$ cat src/rtl/bob_retire_pkg.sv
// Shared branch-predictor constants, BOB head entry layout and retire FSM encoding.
package bob_retire_pkg;

    localparam int BOB_PCW    = 64;
    localparam int BHTW       = 10;
    localparam int BHRW       = 12;
    localparam int RASW       = 4;
    localparam int INSN_BYTES = 4;

    // 93-bit checkpoint written by the fetch side, popped here at retire.
    typedef struct packed {
        logic [BOB_PCW-1:0] brpc;
        logic               brdir;
        logic               chwe;
        logic               chbrdir;
        logic [BHTW-1:0]    bht;
        logic [BHRW-1:0]    bhr;
        logic [RASW-1:0]    rasptr;
    } bob_entry_t;

    typedef enum logic {
        ST_IDLE  = 1'b0,
        ST_DRAIN = 1'b1
    } state_t;

endpackage

$ cat src/rtl/bob_retire_sat_counter.sv
// Saturating up-counter for performance statistics.
// Latency: count reflects an increment one cycle after inc; holds at all-ones.
module sat_counter #(
    parameter int W = 32
) (
    input  logic         clock,
    input  logic         reset,
    input  logic         inc,
    output logic [W-1:0] count
);

    always_ff @(posedge clock) begin
        if (reset) begin
            count <= '0;
        end else if (inc && !(&count)) begin
            count <= count + 1'b1;
        end
    end

endmodule

$ cat src/rtl/bob_retire.sv
// Retire-side BOB consumer: pops the head checkpoint, updates predictor tables, recovers on mispredict.
// Latency: pop is combinational; updates/recovery registered, 1 cycle after accept.
// Backpressure: none; retires are ignored (not popped) while draining after a flush.
module bob_retire
    import bob_retire_pkg::*;
#(
    parameter int PCW          = BOB_PCW,
    parameter int DRAIN_CYCLES = 2,
    parameter int CNTW         = 32
) (
    input  logic             clock,
    input  logic             reset,
    input  logic             brcond_vld_rt_i,
    input  logic             brcond_taken_rt_i,
    input  logic [PCW-1:0]   brcond_tgt_rt_i,
    input  logic             bob_valid_i,
    input  logic [PCW-1:0]   bob_brpc_i,
    input  logic             bob_brdir_i,
    input  logic             bob_chwe_i,
    input  logic             bob_chbrdir_i,
    input  logic [BHTW-1:0]  bob_bht_i,
    input  logic [BHRW-1:0]  bob_bhr_i,
    input  logic [RASW-1:0]  bob_rasptr_i,
    output logic             bob_re_o,
    output logic             lht_we_o,
    output logic [BHTW-1:0]  lht_idx_o,
    output logic [BHTW-1:0]  lht_wdata_o,
    output logic             lpht_we_o,
    output logic [BHTW-1:0]  lpht_idx_o,
    output logic             lpht_taken_o,
    output logic             gpht_we_o,
    output logic [BHRW-1:0]  gpht_idx_o,
    output logic             gpht_taken_o,
    output logic             cpht_we_o,
    output logic [BHRW-1:0]  cpht_idx_o,
    output logic             cpht_dir_o,
    output logic             recov_vld_o,
    output logic [PCW-1:0]   recov_pc_o,
    output logic [BHRW-1:0]  recov_bhr_o,
    output logic [RASW-1:0]  recov_rasptr_o,
    output logic             flush_o,
    output logic             busy_o,
    output logic             err_o,
    output logic [CNTW-1:0]  br_cnt_o,
    output logic [CNTW-1:0]  mis_cnt_o
);

    localparam int DW = (DRAIN_CYCLES > 1) ? $clog2(DRAIN_CYCLES) : 1;

    state_t      state;
    logic [DW-1:0] drain_cnt;
    bob_entry_t  head;
    logic        accept;
    logic        emit;
    logic        mis;
    logic        taken;

    assign head = '{brpc:    bob_brpc_i,
                    brdir:   bob_brdir_i,
                    chwe:    bob_chwe_i,
                    chbrdir: bob_chbrdir_i,
                    bht:     bob_bht_i,
                    bhr:     bob_bhr_i,
                    rasptr:  bob_rasptr_i};

    assign taken    = brcond_taken_rt_i;
    assign accept   = brcond_vld_rt_i & bob_valid_i & (state != ST_DRAIN);
    assign bob_re_o = accept;
    // A younger branch popped while an older mispredict is being emitted is on the wrong path.
    assign emit     = accept & ~recov_vld_o;
    assign mis      = taken != head.brdir;

    always_ff @(posedge clock) begin
        if (reset) begin
            lht_we_o       <= 1'b0;
            lht_idx_o      <= '0;
            lht_wdata_o    <= '0;
            lpht_we_o      <= 1'b0;
            lpht_idx_o     <= '0;
            lpht_taken_o   <= 1'b0;
            gpht_we_o      <= 1'b0;
            gpht_idx_o     <= '0;
            gpht_taken_o   <= 1'b0;
            cpht_we_o      <= 1'b0;
            cpht_idx_o     <= '0;
            cpht_dir_o     <= 1'b0;
            recov_vld_o    <= 1'b0;
            recov_pc_o     <= '0;
            recov_bhr_o    <= '0;
            recov_rasptr_o <= '0;
            flush_o        <= 1'b0;
        end else begin
            lht_we_o    <= emit;
            lpht_we_o   <= emit;
            gpht_we_o   <= emit;
            cpht_we_o   <= emit & head.chwe;
            recov_vld_o <= emit & mis;
            flush_o     <= emit & mis;
            if (emit) begin
                lht_idx_o      <= head.brpc[BHTW+1:2];
                lht_wdata_o    <= {head.bht[BHTW-2:0], taken};
                lpht_idx_o     <= head.bht;
                lpht_taken_o   <= taken;
                gpht_idx_o     <= head.bhr;
                gpht_taken_o   <= taken;
                cpht_idx_o     <= head.bhr;
                cpht_dir_o     <= head.chbrdir;
                recov_pc_o     <= taken ? brcond_tgt_rt_i : head.brpc + PCW'(INSN_BYTES);
                recov_bhr_o    <= {head.bhr[BHRW-2:0], taken};
                recov_rasptr_o <= head.rasptr;
            end
        end
    end

    always_ff @(posedge clock) begin
        if (reset) begin
            state     <= ST_IDLE;
            drain_cnt <= '0;
            busy_o    <= 1'b0;
        end else begin
            case (state)
                ST_IDLE: begin
                    if (recov_vld_o) begin
                        state     <= ST_DRAIN;
                        drain_cnt <= DW'(DRAIN_CYCLES - 1);
                        busy_o    <= 1'b1;
                    end
                end
                ST_DRAIN: begin
                    if (drain_cnt == '0) begin
                        state  <= ST_IDLE;
                        busy_o <= 1'b0;
                    end else begin
                        drain_cnt <= drain_cnt - 1'b1;
                    end
                end
                default: begin
                    state  <= ST_IDLE;
                    busy_o <= 1'b0;
                end
            endcase
        end
    end

    always_ff @(posedge clock) begin
        if (reset) begin
            err_o <= 1'b0;
        end else if (brcond_vld_rt_i && !bob_valid_i && state != ST_DRAIN) begin
            err_o <= 1'b1;
        end
    end

    sat_counter #(.W(CNTW)) u_br_cnt (
        .clock (clock),
        .reset (reset),
        .inc   (emit),
        .count (br_cnt_o)
    );

    sat_counter #(.W(CNTW)) u_mis_cnt (
        .clock (clock),
        .reset (reset),
        .inc   (emit & mis),
        .count (mis_cnt_o)
    );

endmodule

$ cat config.mk
export PLATFORM = ihp-sg13g2
export DESIGN_NAME = bob_retire
export DESIGN_NICKNAME = d
export VERILOG_FILES = /design/src/rtl/bob_retire_pkg.sv /design/src/rtl/bob_retire_sat_counter.sv /design/src/rtl/bob_retire.sv
export SDC_FILE = /design/constraint.sdc
export NUM_CORES = 1
export LEC_CHECK = 0
export CAP_MARGIN = 20
export CORE_MARGIN = 25
export CORE_UTILIZATION = 60
export DETAILED_ROUTE_END_ITERATION = 8
export DONT_BUFFER_PORTS = 1
export GPL_TIMING_DRIVEN = 0
export HOLD_SLACK_MARGIN = 0.08
export PLACE_DENSITY_LB_ADDON = 0.08
export SLEW_MARGIN = 10
export SYNTH_ARGS = -nofsm -noshare
export SYNTH_HDL_FRONTEND = slang
export SYNTH_SLANG_ARGS = --single-unit
$ cat constraint.sdc
create_clock -name clock -period 2.09 [get_ports clock]
set_clock_uncertainty 0.1 [all_clocks]
set_input_delay 0.418 -clock clock [delete_from_list [all_inputs] [get_ports clock]]
set_output_delay 0.418 -clock clock [all_outputs]
set_load 0.005 [all_outputs]
After elaboration in Yosys (flattened, before gate mapping)
Index checks and enable logic that the tools add are counted.

operators by class
  $lt $le $gt $ge = 0
  reductions and logical operators = 10
  div/mod/pow operators = 0
  $add $sub $neg = 4
  mux-type cells = 9
  shifts and indexed selects = 0
  equality and inequality tests = 3
  bitwise logic cells = 7
  multipliers = 0

operator list
  operator                                       count
  adder 32 x 1 -> 32 bit, second input constant  2
  adder 64 x 3 -> 64 bit, second input constant  1
  two-way mux 64 bit                             1
  AND reduction 32 bit                           2
  one-hot mux 1 bit (2 select lines)             3
  bitwise AND 1 bit                              5
  two-way mux 1 bit                              5
  logical AND 1 bit                              4
  inequality test 2 bit, second input constant   2
  zero test 1 bit                                3
  inverter 1 bit                                 2
  AND reduction 2 bit                            1
  inequality test 1 bit                          1
  subtractor 1 bit, second input constant        1

word-level totals
  memories kept = 0
  output and inout bits = 210
  bits in latches = 0
  register bits = 195
  RAM bits = 0
  bits in read-only memories = 0

Depth between registers and ports, before layout
Gate-level depths: netlist (run 1).

  word-level depth = 5
  mapped depth = 10
  depth with buffers taken out = 6

By module
Synthesis (run 1) repeated with hierarchy kept, for this count alone.

unflattened totals
  cell total of the unflattened synthesis = 1337
  area, all modules = 19680.6 µm²

by module, submodules not included
  module       times used  cells an instance  sequential area each (µm²)  area each (µm²)
  bob_retire   1           915                5339.8                      12829.4
  sat_counter  2           211                1567.6                      3425.6

Worst setup path after synthesis (run 1)
OpenSTA, ideal clock, no wires.

  path type = input-to-reg
  from = in bob_brpc_i[3]
  to = reg recov_pc_o[47]
  data required time = 1862 ps
  cell stages on the path = 9
  path slack = 322 ps
  buffers on the path = 3
  arrival = 1540 ps
  path through = buf_8 and4_1 buf_2 nand3_1 buf_1 nor4_2 nand4_1 xor2_1 o21ai_1

on the way
  longest elaborated chain between the ends = 2

ends and longest elaborated chain
  item                    line               RTL
  start: declaration      bob_retire.sv:17   input logic [PCW-1:0] bob_brpc_i,
  adder 64 x 3 -> 64 bit  bob_retire.sv:108  recov_pc_o <= taken ? brcond_tgt_rt_i : head.brpc + PCW'(INSN_BYTES);
  two-way mux 64 bit      bob_retire.sv:108
  end signal: assignment  bob_retire.sv:108
  end: declaration        bob_retire.sv:38   output logic [PCW-1:0] recov_pc_o,

No other way between the ends.
A chain may end at the register's enable or synchronous reset.

Worst setup path after layout (run 1)
  from = reg state
  to = reg u_mis_cnt.count[22]

on the way
  longest elaborated chain between the ends = 5

ends and longest elaborated chain
  item                      line                          RTL
  start: declaration        bob_retire.sv:50              state_t state;
  start signal: assignment  bob_retire.sv:117             state <= ST_IDLE;
  start signal: assignment  bob_retire.sv:124             state <= ST_DRAIN;
  start signal: assignment  bob_retire.sv:131             state <= ST_IDLE;
  inverter 1 bit            --
  bitwise AND 1 bit         bob_retire.sv:67              assign accept = brcond_vld_rt_i & bob_valid_i & (state != ST_DRAIN);
  bitwise AND 1 bit         bob_retire.sv:70              assign emit = accept & ~recov_vld_o;
  bitwise AND 1 bit         bob_retire.sv:163             .inc (emit & mis),
  logical AND 1 bit         bob_retire_sat_counter.sv:15  end else if (inc && !(&count)) begin
  end signal: assignment    bob_retire_sat_counter.sv:16  count <= count + 1'b1;
  end: declaration          bob_retire_sat_counter.sv:9   output logic [W-1:0] count

No other way between the ends.

==> results of run 1 <==
## layout make-up
cell class              count  area share
tie cells                 173      0.0574
clock inverters            13     0.00323
plain buffers             126      0.0453
repair buffers            106      0.0521
flip-flops and latches    173       0.387
multi-input cells         837       0.379
inverters                  27     0.00680
clock buffers              49      0.0687
## power by group through the flow
stage | registers (µW) | logic [µW] | clock network [µW]
floorplan | 4690 | 275 | 0
global placement | 4740 | 357 | 0
detailed placement | 4740 | 395 | 0
CTS | 4700 | 443 | 3430
global route | 4710 | 511 | 3580
finish | 4700 | 463 | 3410
## worst reg2reg max path, delay by kind of cell (launching register included)
kind / cells / stage delay (ns)
AND/OR/NAND/NOR: 5 / 0.62
flip-flops: 1 / 0.22
buffers and inverters: 6 / 0.78
XOR/XNOR: 1 / 0.13
## state kept, by name (all words and copies together), names as in the netlist, 2 cells and up
register	flops
lpht_idx_o	2
recov_rasptr_o	4
lht_wdata_o	9
u_mis_cnt.count	32
lht_idx_o	10
recov_pc_o	64
u_br_cnt.count	32
cpht_idx_o	12
## worst max path at each step
stage                    start             endpoint  cells past startpoint
2_1_floorplan    bob_brpc_i[3]       recov_pc_o[47]                      9
3_3_place_gp     bob_brpc_i[3]       recov_pc_o[47]                      9
3_5_place_dp   brcond_vld_rt_i   u_br_cnt.count[28]                     10
4_1_cts                  state       lht_wdata_o[3]                     10
5_1_grt                  state  u_mis_cnt.count[22]                     12
6_report                 state  u_mis_cnt.count[22]                     12
## what timing repair did
item                                    4_1_cts  5_1_grt
endpoints found under the hold margin        37        3
endpoints found under the setup margin       13       56
gates resized for setup                       1        6
pin swaps                                     1        0
setup buffers                                 2        2
hold buffers                                 37        3
## Yosys cell counts (all sizes together)
library cell,number
nor3,33
xor2,46
and3,17
and2,15
o21ai,64
or3,6
nand3,87
a221oi,1
or2,3
nor2,81
a21o,42
and4,17
dfrbpq,173
nand3b,2
nand2b,5
inv,27
nand4,41
nor4,28
nand2,191
a21oi,83
buf,126
mux2,4
or4,5
nor2b,4
tiehi,1
xnor2,62
## kinds of logic (layout without fill, tap and decap cells)
kind of cell	after synthesis	count (layout)	share of synthesized area
buffers and inverters	153	321	0.0636
xor gates and xnor gates	108	108	0.0876
DFF	173	173	0.473
and+or+nand+nor	535	535	0.266
AOI/OAI and AO/OA	190	190	0.105
other	1	173	0.000405
muxes	4	4	0.00405
## cells in the final DEF (no fill, tap or decap), drive strengths merged
cell type    count
and2            15
and3            17
nand3b           2
a221oi           1
o21ai           64
nand2          191
or2              3
nand3           87
nand2b           5
dlygate4sd3     40
inv             40
mux2             4
nand4           41
a21oi           83
a21o            42
tiehi          173
nor2b            4
xor2            46
and4            17
nor2            81
nor3            33
buf            241
xnor2           62
or4              5
nor4            28
or3              6
dfrbpq         173
## per-stage QoR
stage	cells	power (µW)	utilization	worst slack, ns
2_1_floorplan	1336	4970	-	0.322
3_3_place_gp	1336	5090	0.655	-0.000498
3_5_place_dp	1398	5130	0.671	-0.209
4_1_cts	1499	8570	0.746	0.0856
5_1_grt	1504	8800	0.749	0.00460
6_report	1504	8580	0.749	0.105
## metal layers
| layer | vias to the layer above | track usage | part of all wire |
|---|---|---|---|
| Metal2 | 4292 | 0.336 | 0.50 |
| Metal4 | 0 | 0.00341 | 0.046 |
| Metal5 | - | 0 | 0 |
| Metal1 | 4569 | - | - |
| Metal3 | 338 | 0.220 | 0.45 |
==> results.rst, run 1 <==
.. list-table::
   :header-rows: 1

   * - Metric
     - Value
   * - Class of the worst hold path
     - input port to flip-flop
   * - Beginning of the worst register-to-register path
     - state
   * - Internal power component
     - 7090 µW
   * - Average wire length per cell after detail routing
     - 34.8 µm
   * - TritonCTS clock tree
     - built
   * - WP buf/inv
     - 6
   * - Endpoint of the worst register-to-register path
     - u_mis_cnt.count[22]
   * - Core area
     - 29200 µm²
   * - Logic pwr share
     - 0.054
   * - Switching Fraction
     - 0.173
   * - Clock slew at the register clock pins of the worst setup and hold paths
     - 0.03 ns
   * - Ratio of cells with drive above 1 in the final layout
     - 0.0525
   * - Status
     - finished, violations left
   * - Worst-case reg-to-reg path depth
     - 12
   * - Area taken by flip-flops and latches
     - 8480 µm²
   * - Critical Path AT
     - 2.14 ns
   * - Total of fill cells in the finished design
     - 1284
   * - Worst Setup Start Kind
     - flip-flop
   * - Detailed Route WL
     - 52300 µm
   * - Worst max-slew margin expressed relative to the limit
     - 0.795
   * - Number of remaining DRC errors
     - 0
   * - First-pass detailed-route iteration total
     - 4
   * - Max capacitance violation total
     - 0
   * - Number of buffers inserted during clock tree synthesis
     - 49
   * - Launch point of the worst hold path
     - bob_brpc_i[45]
   * - Number of pins with negative max-slew slack in the final report
     - 0
   * - Clock insertion delay at the later pin of the skew report
     - 0.38 ns
   * - Die Outline Area
     - 49600 µm²
   * - Via density per instance
     - 6.12
   * - Unrepaired setup endpoints after global routing
     - false
   * - Area grow syn2layout
     - 22.2%
   * - Required time of the worst setup path
     - 2.24 ns
   * - First-pass GRT wire length
     - 73800 µm
   * - Sequential-to-total area share from yosys stat
     - 0.473
   * - Portion of the clock cycle consumed by the worst path in the final layout
     - 0.950
   * - Routed wl Metal4
     - 2410 µm
   * - Initial antenna violation count
     - 0
   * - Effective utilization at floorplan
     - 0.613
   * - Number of storage elements in the synthesis netlist
     - 173
   * - Weighted congestion at the end of routability-driven global placement
     - 0.618
   * - Post-synth top area share
     - 0.473
   * - Multi-input gate area in the final layout
     - 8300 µm²
   * - Top cells by area, synth
     - sg13g2_dfrbpq_1 47%, sg13g2_nand2_1 7.7%, sg13g2_xnor2_1 5.0%
   * - Gate count after technology mapping
     - 1164
   * - Root buffer cell
     - sg13g2_buf_8
   * - Largest fanout of any net on the critical path
     - 8
   * - Warnings, synthesis
     - 1
   * - Worst supply voltage drop on vdd
     - 6840 µV
   * - Setup slack, reg-to-reg
     - 0.11 ns
   * - Kind of critical path
     - flip-flop to flip-flop
   * - Violations in the final reports
     - fanout limit
   * - Final setup violation count
     - 0
   * - Via count of the first global-routing pass
     - 9052
   * - Maximum number of pins on one net before global-route repair
     - 17
   * - Syn Std Cell Area
     - 17900 µm²
   * - H-tree level count
     - 5
   * - Die height
     - 223 µm
   * - Total Metal3 wirelength after detailed routing
     - 23700 µm
   * - Pins over their fanout limit
     - 1
   * - Most numerous cell on the critical path
     - sg13g2_buf_1
   * - Count of cells along the worst hold path
     - 2
   * - Clock power frac
     - 0.398
   * - Number of nets with antenna violations after routing
     - 0
   * - Grt ovf
     - 0
   * - Cell accounting for the most synthesized area
     - sg13g2_dfrbpq_1
   * - Synth unique cells
     - 31
   * - Vias after detailed routing
     - 9199
   * - Number of antenna repair diodes
     - 0
   * - Critical path's slowest cell
     - sg13g2_dfrbpq_1
   * - Post-DP HPWL
     - 41900 µm
   * - List of cells traversed by the critical path
     - nand3b_1 > buf_1 > nor3_1 > buf_1 > buf_1 > nand3_1 > buf_1 > buf_2 > buf_1 > nor4_1 > xnor2_1 > nor2_1
   * - Smallest hold slack
     - 0.101 ns
   * - Hold Path Sink
     - recov_pc_o[45]
   * - Taps Inserted
     - 0
   * - Port Buf Inserts
     - 0
   * - PD cells
     - 392 nW/µm²
   * - P_leak
     - 0.587 µW
   * - Relative contribution of sequential cells to total power
     - 0.548
   * - Mean area per synthesized cell
     - 15.4 µm²
   * - Final Hold Fails
     - 0
   * - Num ports
     - 372
   * - Metal2 wire length
     - 26200 µm
   * - Maximum single-stage delay on the critical path
     - 0.22 ns
   * - DRC violation total after the first TritonRoute iteration
     - 600
   * - Clock Sinks
     - 173
   * - Global routing usage summed across all routing layers
     - 0.137
   * - Min Clock Period, post-route
     - 1.98 ns
   * - Sum of negative setup slack
     - 0 ns
   * - Longest Clk Path Bufs
     - 3
   * - Width of the die
     - 223 µm
   * - Dpl cell area
     - 19600 µm²
   * - Achievable clock frequency
     - 0.504 GHz
   * - Endpoint class of the critical path
     - flip-flop
   * - Number of core rows
     - 45
   * - Cell area after layout
     - 21900 µm²
   * - Transition time at the pin with the least slew margin
     - 0.515 ns
   * - Final net count
     - 1655
   * - Largest delay contributor family on the critical path
     - buffers and inverters
   * - Power spent charging and discharging nets
     - 1490 µW
No activity file was read; power rests on OpenSTA's default activity.
==> run 2: changes to the inputs <==
- CAP_MARGIN: 20 -> 40
- PLACE_DENSITY: not set -> 0.79
- PLACE_DENSITY_LB_ADDON: 0.08 -> not set
==> run 2 against run 1 <==
Net effect:
- the flow still finishes with violations (fanout limit)
- sequential share of layout area is 0.084 points higher
- first-iteration DRC count grew 15%
- clock-buffer cell count did not move
- largest cell class unchanged
==> results.rst, run 2 (synthesized netlist as in run 1, its figures left out) <==
.. list-table::
   :header-rows: 1

   * - Metric
     - Value
   * - Final setup violation count
     - 0
   * - Final net count
     - 1651
   * - Num ports
     - 372
   * - P_leak
     - 0.586 µW
   * - Core area
     - 29200 µm²
   * - Portion of the clock cycle consumed by the worst path in the final layout
     - 0.938
   * - Kind of critical path
     - input port to flip-flop
   * - Effective utilization at floorplan
     - 0.613
   * - Clock power frac
     - 0.398
   * - Switching Fraction
     - 0.173
   * - First-pass detailed-route iteration total
     - 4
   * - Number of antenna repair diodes
     - 0
   * - Leading cell type in the layout, fill and taps excluded
     - sg13g2_nand2_1
   * - Smallest hold slack
     - 0.105 ns
   * - Final Hold Fails
     - 0
   * - Worst-case reg-to-reg path depth
     - 10
   * - Crit. Startpoint
     - bob_brpc_i[11]
   * - Initial antenna violation count
     - 0
   * - Die Outline Area
     - 49600 µm²
   * - Clock Sinks
     - 173
   * - Via count of the first global-routing pass
     - 9154
   * - Total Metal3 wirelength after detailed routing
     - 23300 µm
   * - Average wire length per cell after detail routing
     - 34.7 µm
   * - Fin util
     - 0.747
   * - Capturing instance or port of the critical path
     - recov_pc_o[59]
   * - DRC violation total after the first TritonRoute iteration
     - 692
   * - Achievable clock frequency
     - 0.510 GHz
   * - Die height
     - 223 µm
   * - First-pass GRT wire length
     - 73600 µm
   * - Post-CTS repair timing setup buffer count
     - 0
   * - Internal power component
     - 7090 µW
   * - Clock slew at the register clock pins of the worst setup and hold paths
     - 0.03 ns
   * - PD cells
     - 393 nW/µm²
   * - Number of nets with antenna violations after routing
     - 0
   * - Worst supply voltage drop on vdd
     - 5920 µV
   * - Worst max-slew margin expressed relative to the limit
     - 0.798
   * - Worst Setup Start Kind
     - input port
   * - Max capacitance violation total
     - 0
   * - Ratio of cells with drive above 1 in the final layout
     - 0.0500
   * - Relative contribution of sequential cells to total power
     - 0.548
   * - TritonCTS clock tree
     - built
   * - Vias after detailed routing
     - 9383
   * - Metal2 wire length
     - 25200 µm
   * - Required time of the worst setup path
     - 2.24 ns
   * - Status
     - finished, violations left
   * - Global routing usage summed across all routing layers
     - 0.136
   * - Critical Path AT
     - 2.11 ns
   * - Pins over their fanout limit
     - 1
   * - H-tree level count
     - 5
   * - Longest Clk Path Bufs
     - 3
   * - Port Buf Inserts
     - 0
   * - Setup slack, reg-to-reg
     - 0.16 ns
   * - Inst Count DP
     - 1398
   * - Number of core rows
     - 45
   * - Violations in the final reports
     - fanout limit
   * - Grt ovf
     - 0
   * - Weighted congestion at the end of routability-driven global placement
     - 0.611
   * - Filler-free cell count of the finished design
     - 1500
   * - Register bank with the most flops
     - recov_pc_o
   * - Number of pins with negative max-slew slack in the final report
     - 0
   * - Root buffer cell
     - sg13g2_buf_8
   * - Maximum number of pins on one net before global-route repair
     - 17
   * - Taps Inserted
     - 0
   * - Routed wl Metal4
     - 3460 µm
   * - Endpoint of the worst register-to-register path
     - recov_pc_o[16]
   * - Commonest cells after routing, fill and taps aside
     - 190 x sg13g2_nand2_1, 173 x sg13g2_dfrbpq_1, 173 x sg13g2_tiehi
   * - Area grow syn2layout
     - 22.0%
   * - Largest registers
     - recov_pc_o (64), u_br_cnt.count (32), u_mis_cnt.count (32)
   * - Power spent charging and discharging nets
     - 1480 µW
   * - Logic pwr share
     - 0.054
   * - Endpoint class of the critical path
     - flip-flop
   * - Beginning of the worst register-to-register path
     - state
   * - Number of buffers inserted during clock tree synthesis
     - 49
   * - Post-DP HPWL
     - 42000 µm
   * - Largest fanout of any net on the critical path
     - 7
   * - Class of the worst hold path
     - input port to flip-flop
   * - Number of remaining DRC errors
     - 0
   * - Transition time at the pin with the least slew margin
     - 0.507 ns
   * - Min Clock Period, post-route
     - 1.96 ns
   * - Clock insertion delay at the later pin of the skew report
     - 0.37 ns
   * - Via density per instance
     - 6.26
   * - Width of the die
     - 223 µm
   * - Unrepaired setup endpoints after global routing
     - false
   * - Detailed Route WL
     - 52000 µm
   * - Flip-flop count of the largest register after layout
     - 64
[run 2: cell count changes in the layout (fill, tap and decap cells not counted), sizes merged]
cell / before / now
buf: 241 / 237
[run 2: through the flow]
| stage | power [µW] | worst slack (ns) | cell area (µm²) | setup TNS, ns |
|---|---|---|---|---|
| after global placement | 5090 | -0.00266 | 19200 | -0.00266 |
| after global routing | 8780 | 0.00348 | 21800 | 0 |
| after detailed placement | 5130 | -0.135 | 19600 | -5.76 |
| after CTS | 8550 | 0.0698 | 21800 | 0 |
| after floorplan | 4970 | 0.322 | 19200 | 0 |
| final | 8570 | 0.130 | 21800 | 0 |
[run 2: timing repair]
| item | 4_1_cts | 5_1_grt |
|---|---|---|
| resized for setup | 1 | 3 |
| hold buffers | 36 | 4 |
| endpoints found under the setup margin | 24 | 27 |
| hold endpoints to repair | 34 | 4 |
[run 2: worst min-delay path by stage]
stage / start / to / depth (start not counted)
5_1_grt: brcond_tgt_rt_i[61] / recov_pc_o[61] / 2
3_5_place_dp: err_o / err_o / 2
6_report: bob_brpc_i[37] / recov_pc_o[37] / 2
2_1_floorplan: err_o / err_o / 2
4_1_cts: bob_brpc_i[42] / recov_pc_o[42] / 2
3_3_place_gp: drain_cnt / state / 2
[run 2: routing by layer]
| layer | vias up | track usage | part of all wire |
|---|---|---|---|
| Metal3 | 406 | 0.214 | 0.45 |
| Metal2 | 4413 | 0.332 | 0.49 |
| Metal1 | 4558 | - | - |
| Metal4 | 6 | 0.0106 | 0.066 |
| Metal5 | - | 0 | 0.0015 |
[run 2: final cells by class]
cell class / instances / area (µm²)
clock inverter: 13 / 70.8
fill: 1306 / 7390
timing repair buffer: 102 / 1110
tie: 173 / 1260
multi-input combinational: 837 / 8290
inverter: 27 / 149
sequential: 173 / 8480
clock buffer: 49 / 1500
buffer: 126 / 991
[run 2: worst max-delay path, stage by stage]
cell and delay, ns:
sg13g2_buf_8 0.06, sg13g2_nand3_1 0.14, sg13g2_nor4_1 0.42, sg13g2_and4_1 0.26, sg13g2_buf_2 0.10, sg13g2_nand3_1 0.11
sg13g2_xor2_1 0.13, sg13g2_o21ai_1 0.09, sg13g2_dlygate4sd3_1 0.38
[run 2: power by group through the flow]
stage | clock [µW] | sequential [µW] | combinational, µW
floorplan | 0 | 4690 | 275
global placement | 0 | 4740 | 357
detailed placement | 0 | 4740 | 395
CTS | 3410 | 4700 | 442
global route | 3560 | 4710 | 510
finish | 3410 | 4700 | 463
==> run 3: changes to the inputs <==
- GPL_TIMING_DRIVEN: 0 -> 1
- REMOVE_ABC_BUFFERS: not set -> 1
==> run 3 against run 2 <==
Net effect:
- the flow still finishes with violations (fanout limit)
- power shrank 1.6%
- sequential share of layout area increased by 1.7 points
- clock-buffer cell count unchanged
- die area did not move
- worst hold slack worse by 0.023 ns
- sequential power is essentially flat
- non-clock buffer count is 122 lower
- flip-flop and latch count unchanged
- highest routed layer is now Metal4
- worst setup slack improved by 0.031 ns
- critical path type is now flip-flop to flip-flop
==> results.rst, run 3 (synthesized netlist as in run 1, its figures left out) <==
.. list-table::
   :header-rows: 1

   * - Metric
     - Value
   * - Register bank with the most flops
     - recov_pc_o
   * - Port Buf Inserts
     - 0
   * - First-pass GRT wire length
     - 65300 µm
   * - Maximum single-stage delay on the critical path
     - 0.32 ns
   * - Total Metal3 wirelength after detailed routing
     - 19500 µm
   * - Number of remaining DRC errors
     - 0
   * - Effective utilization at floorplan
     - 0.613
   * - Number of pins with negative max-slew slack in the final report
     - 0
   * - Class of the worst hold path
     - input port to flip-flop
   * - Power spent charging and discharging nets
     - 1380 µW
   * - Max capacitance violation total
     - 0
   * - Min Clock Period, post-route
     - 1.93 ns
   * - Longest Clk Path Bufs
     - 3
   * - Pre-CTS setup slack
     - 0.0854 ns
   * - Logic pwr share
     - 0.040
   * - Global routing usage summed across all routing layers
     - 0.118
   * - Largest registers
     - recov_pc_o (64), u_br_cnt.count (32), u_mis_cnt.count (32)
   * - Num ports
     - 372
   * - Number of antenna repair diodes
     - 0
   * - Width of the die
     - 223 µm
   * - Internal power component
     - 7060 µW
   * - Fin worst setup slack
     - 0.161 ns
   * - Routed wl Metal4
     - 1950 µm
   * - P_leak
     - 0.639 µW
   * - DRC violation total after the first TritonRoute iteration
     - 640
   * - Post-DP HPWL
     - 34600 µm
   * - Leading cell type in the layout, fill and taps excluded
     - sg13g2_nand2_1
   * - Fin util
     - 0.715
   * - Via count of the first global-routing pass
     - 8508
   * - Top routing layer in use
     - Metal4
   * - Resize count post-CTS
     - 0
   * - Area grow syn2layout
     - 16.8%
   * - Detailed Route WL
     - 44700 µm
   * - Average wire length per cell after detail routing
     - 32.4 µm
   * - Commonest cells after routing, fill and taps aside
     - 191 x sg13g2_nand2_1, 173 x sg13g2_dfrbpq_1, 173 x sg13g2_tiehi
   * - List of cells traversed by the critical path
     - nand4_1 > nor4_2 > nand3_1 > buf_1 > nor4_1 > xnor2_1 > nor2_1
   * - Switching Fraction
     - 0.163
   * - Taps Inserted
     - 0
   * - Via density per instance
     - 6.22
   * - Achievable clock frequency
     - 0.518 GHz
   * - Pins over their fanout limit
     - 1
   * - First-pass detailed-route iteration total
     - 5
   * - Die Outline Area
     - 49600 µm²
   * - Portion of the clock cycle consumed by the worst path in the final layout
     - 0.923
   * - Worst max-slew margin expressed relative to the limit
     - 0.852
   * - Worst supply voltage drop on vdd
     - 23100 µV
   * - Initial antenna violation count
     - 0
   * - Flip-flop count of the largest register after layout
     - 64
   * - Critical path's slowest cell
     - sg13g2_nand3_1
   * - Weighted congestion at the end of routability-driven global placement
     - 0.592
   * - Unrepaired setup endpoints after global routing
     - false
   * - PD cells
     - 404 nW/µm²
   * - Die height
     - 223 µm
   * - Transition time at the pin with the least slew margin
     - 0.372 ns
   * - Final Hold Fails
     - 0
   * - Launch point of the worst hold path
     - reset
   * - TritonCTS clock tree
     - built
   * - Clock power frac
     - 0.403
   * - Ratio of cells with drive above 1 in the final layout
     - 0.0428
   * - Violations in the final reports
     - fanout limit
   * - Critical Path AT
     - 2.08 ns
   * - Metal2 wire length
     - 23200 µm
   * - Status
     - finished, violations left
   * - Relative contribution of sequential cells to total power
     - 0.557
   * - Number of core rows
     - 45
   * - Crit. Startpoint
     - u_mis_cnt.count[2]
   * - Number of nets with antenna violations after routing
     - 0
   * - Clock slew at the register clock pins of the worst setup and hold paths
     - 0.03 ns
   * - Root buffer cell
     - sg13g2_buf_8
   * - Kind of critical path
     - flip-flop to flip-flop
   * - Number of buffers inserted during clock tree synthesis
     - 49
   * - WP buf/inv
     - 1
   * - Clock Sinks
     - 173
   * - Required time of the worst setup path
     - 2.24 ns
   * - Largest delay contributor family on the critical path
     - simple AND/OR/NAND/NOR gates
   * - H-tree level count
     - 5
   * - Final net count
     - 1529
   * - Maximum number of pins on one net before global-route repair
     - 171
   * - Grt ovf
     - 0
   * - Final setup violation count
     - 0
   * - Clock insertion delay at the later pin of the skew report
     - 0.37 ns
   * - Endpoint class of the critical path
     - flip-flop
   * - Core area
     - 29200 µm²
   * - Largest fanout of any net on the critical path
     - 8
   * - Vias after detailed routing
     - 8567
   * - Worst Setup Start Kind
     - flip-flop
   * - Beginning of the worst register-to-register path
     - u_mis_cnt.count[2]
-- run 3: final cells by class --
cell class | instances | area, µm²
sequential | 173 | 8480
fill | 1332 | 8320
multi-input combinational | 837 | 8280
clock buffer | 49 | 1500
tie | 173 | 1260
timing repair buffer | 106 | 1170
inverter | 27 | 149
clock inverter | 13 | 70.8
-- run 3: path summary, 6_finish.rpt --
| check | end | slack [ns] | depth (start not counted) |
|---|---|---|---|
| worst max-delay path | u_mis_cnt.count[18] | 0.16 | 7 |
| worst max register to register | u_mis_cnt.count[18] | 0.16 | 7 |
| worst min register to register | state | 0.21 | 2 |
| worst min-delay path | recov_pc_o[58] | 0.08 | 2 |
-- run 3: through the flow --
| stage | hold slack (ns) | setup TNS, ns | total power, µW | area, µm² | cells |
|---|---|---|---|---|---|
| finish | 0.0817 | 0 | 8440 | 20900 | 1378 |
| global placement | 0.200 | 0 | 5000 | 18600 | 1272 |
| floorplan | 0.168 | -162.48 | 4910 | 18200 | 1210 |
| detailed placement | 0.201 | 0 | 5010 | 18600 | 1272 |
| CTS | 0.0805 | 0 | 8440 | 20900 | 1378 |
| global route | 0.0804 | 0 | 8660 | 20900 | 1378 |
-- run 3: repair_timing --
action / 4_1_cts / 5_1_grt
setup buffers: 0 / 0
hold buffers: 44 / 0
hold endpoints to repair: 43 / 0
-- run 3: layer usage --
metal	vias up	track usage
Metal1	4312	-
Metal2	4004	0.298
Metal3	251	0.182
Metal4	0	0.00691
Metal5	-	0
-- run 3: power by group through the flow --
| stage | clock network (µW) | logic [µW] | registers, µW |
|---|---|---|---|
| after CTS | 3410 | 324 | 4700 |
| after detailed placement | 0 | 270 | 4740 |
| final | 3400 | 336 | 4700 |
| after global routing | 3580 | 378 | 4710 |
| after global placement | 0 | 262 | 4740 |
| after floorplan | 0 | 212 | 4700 |
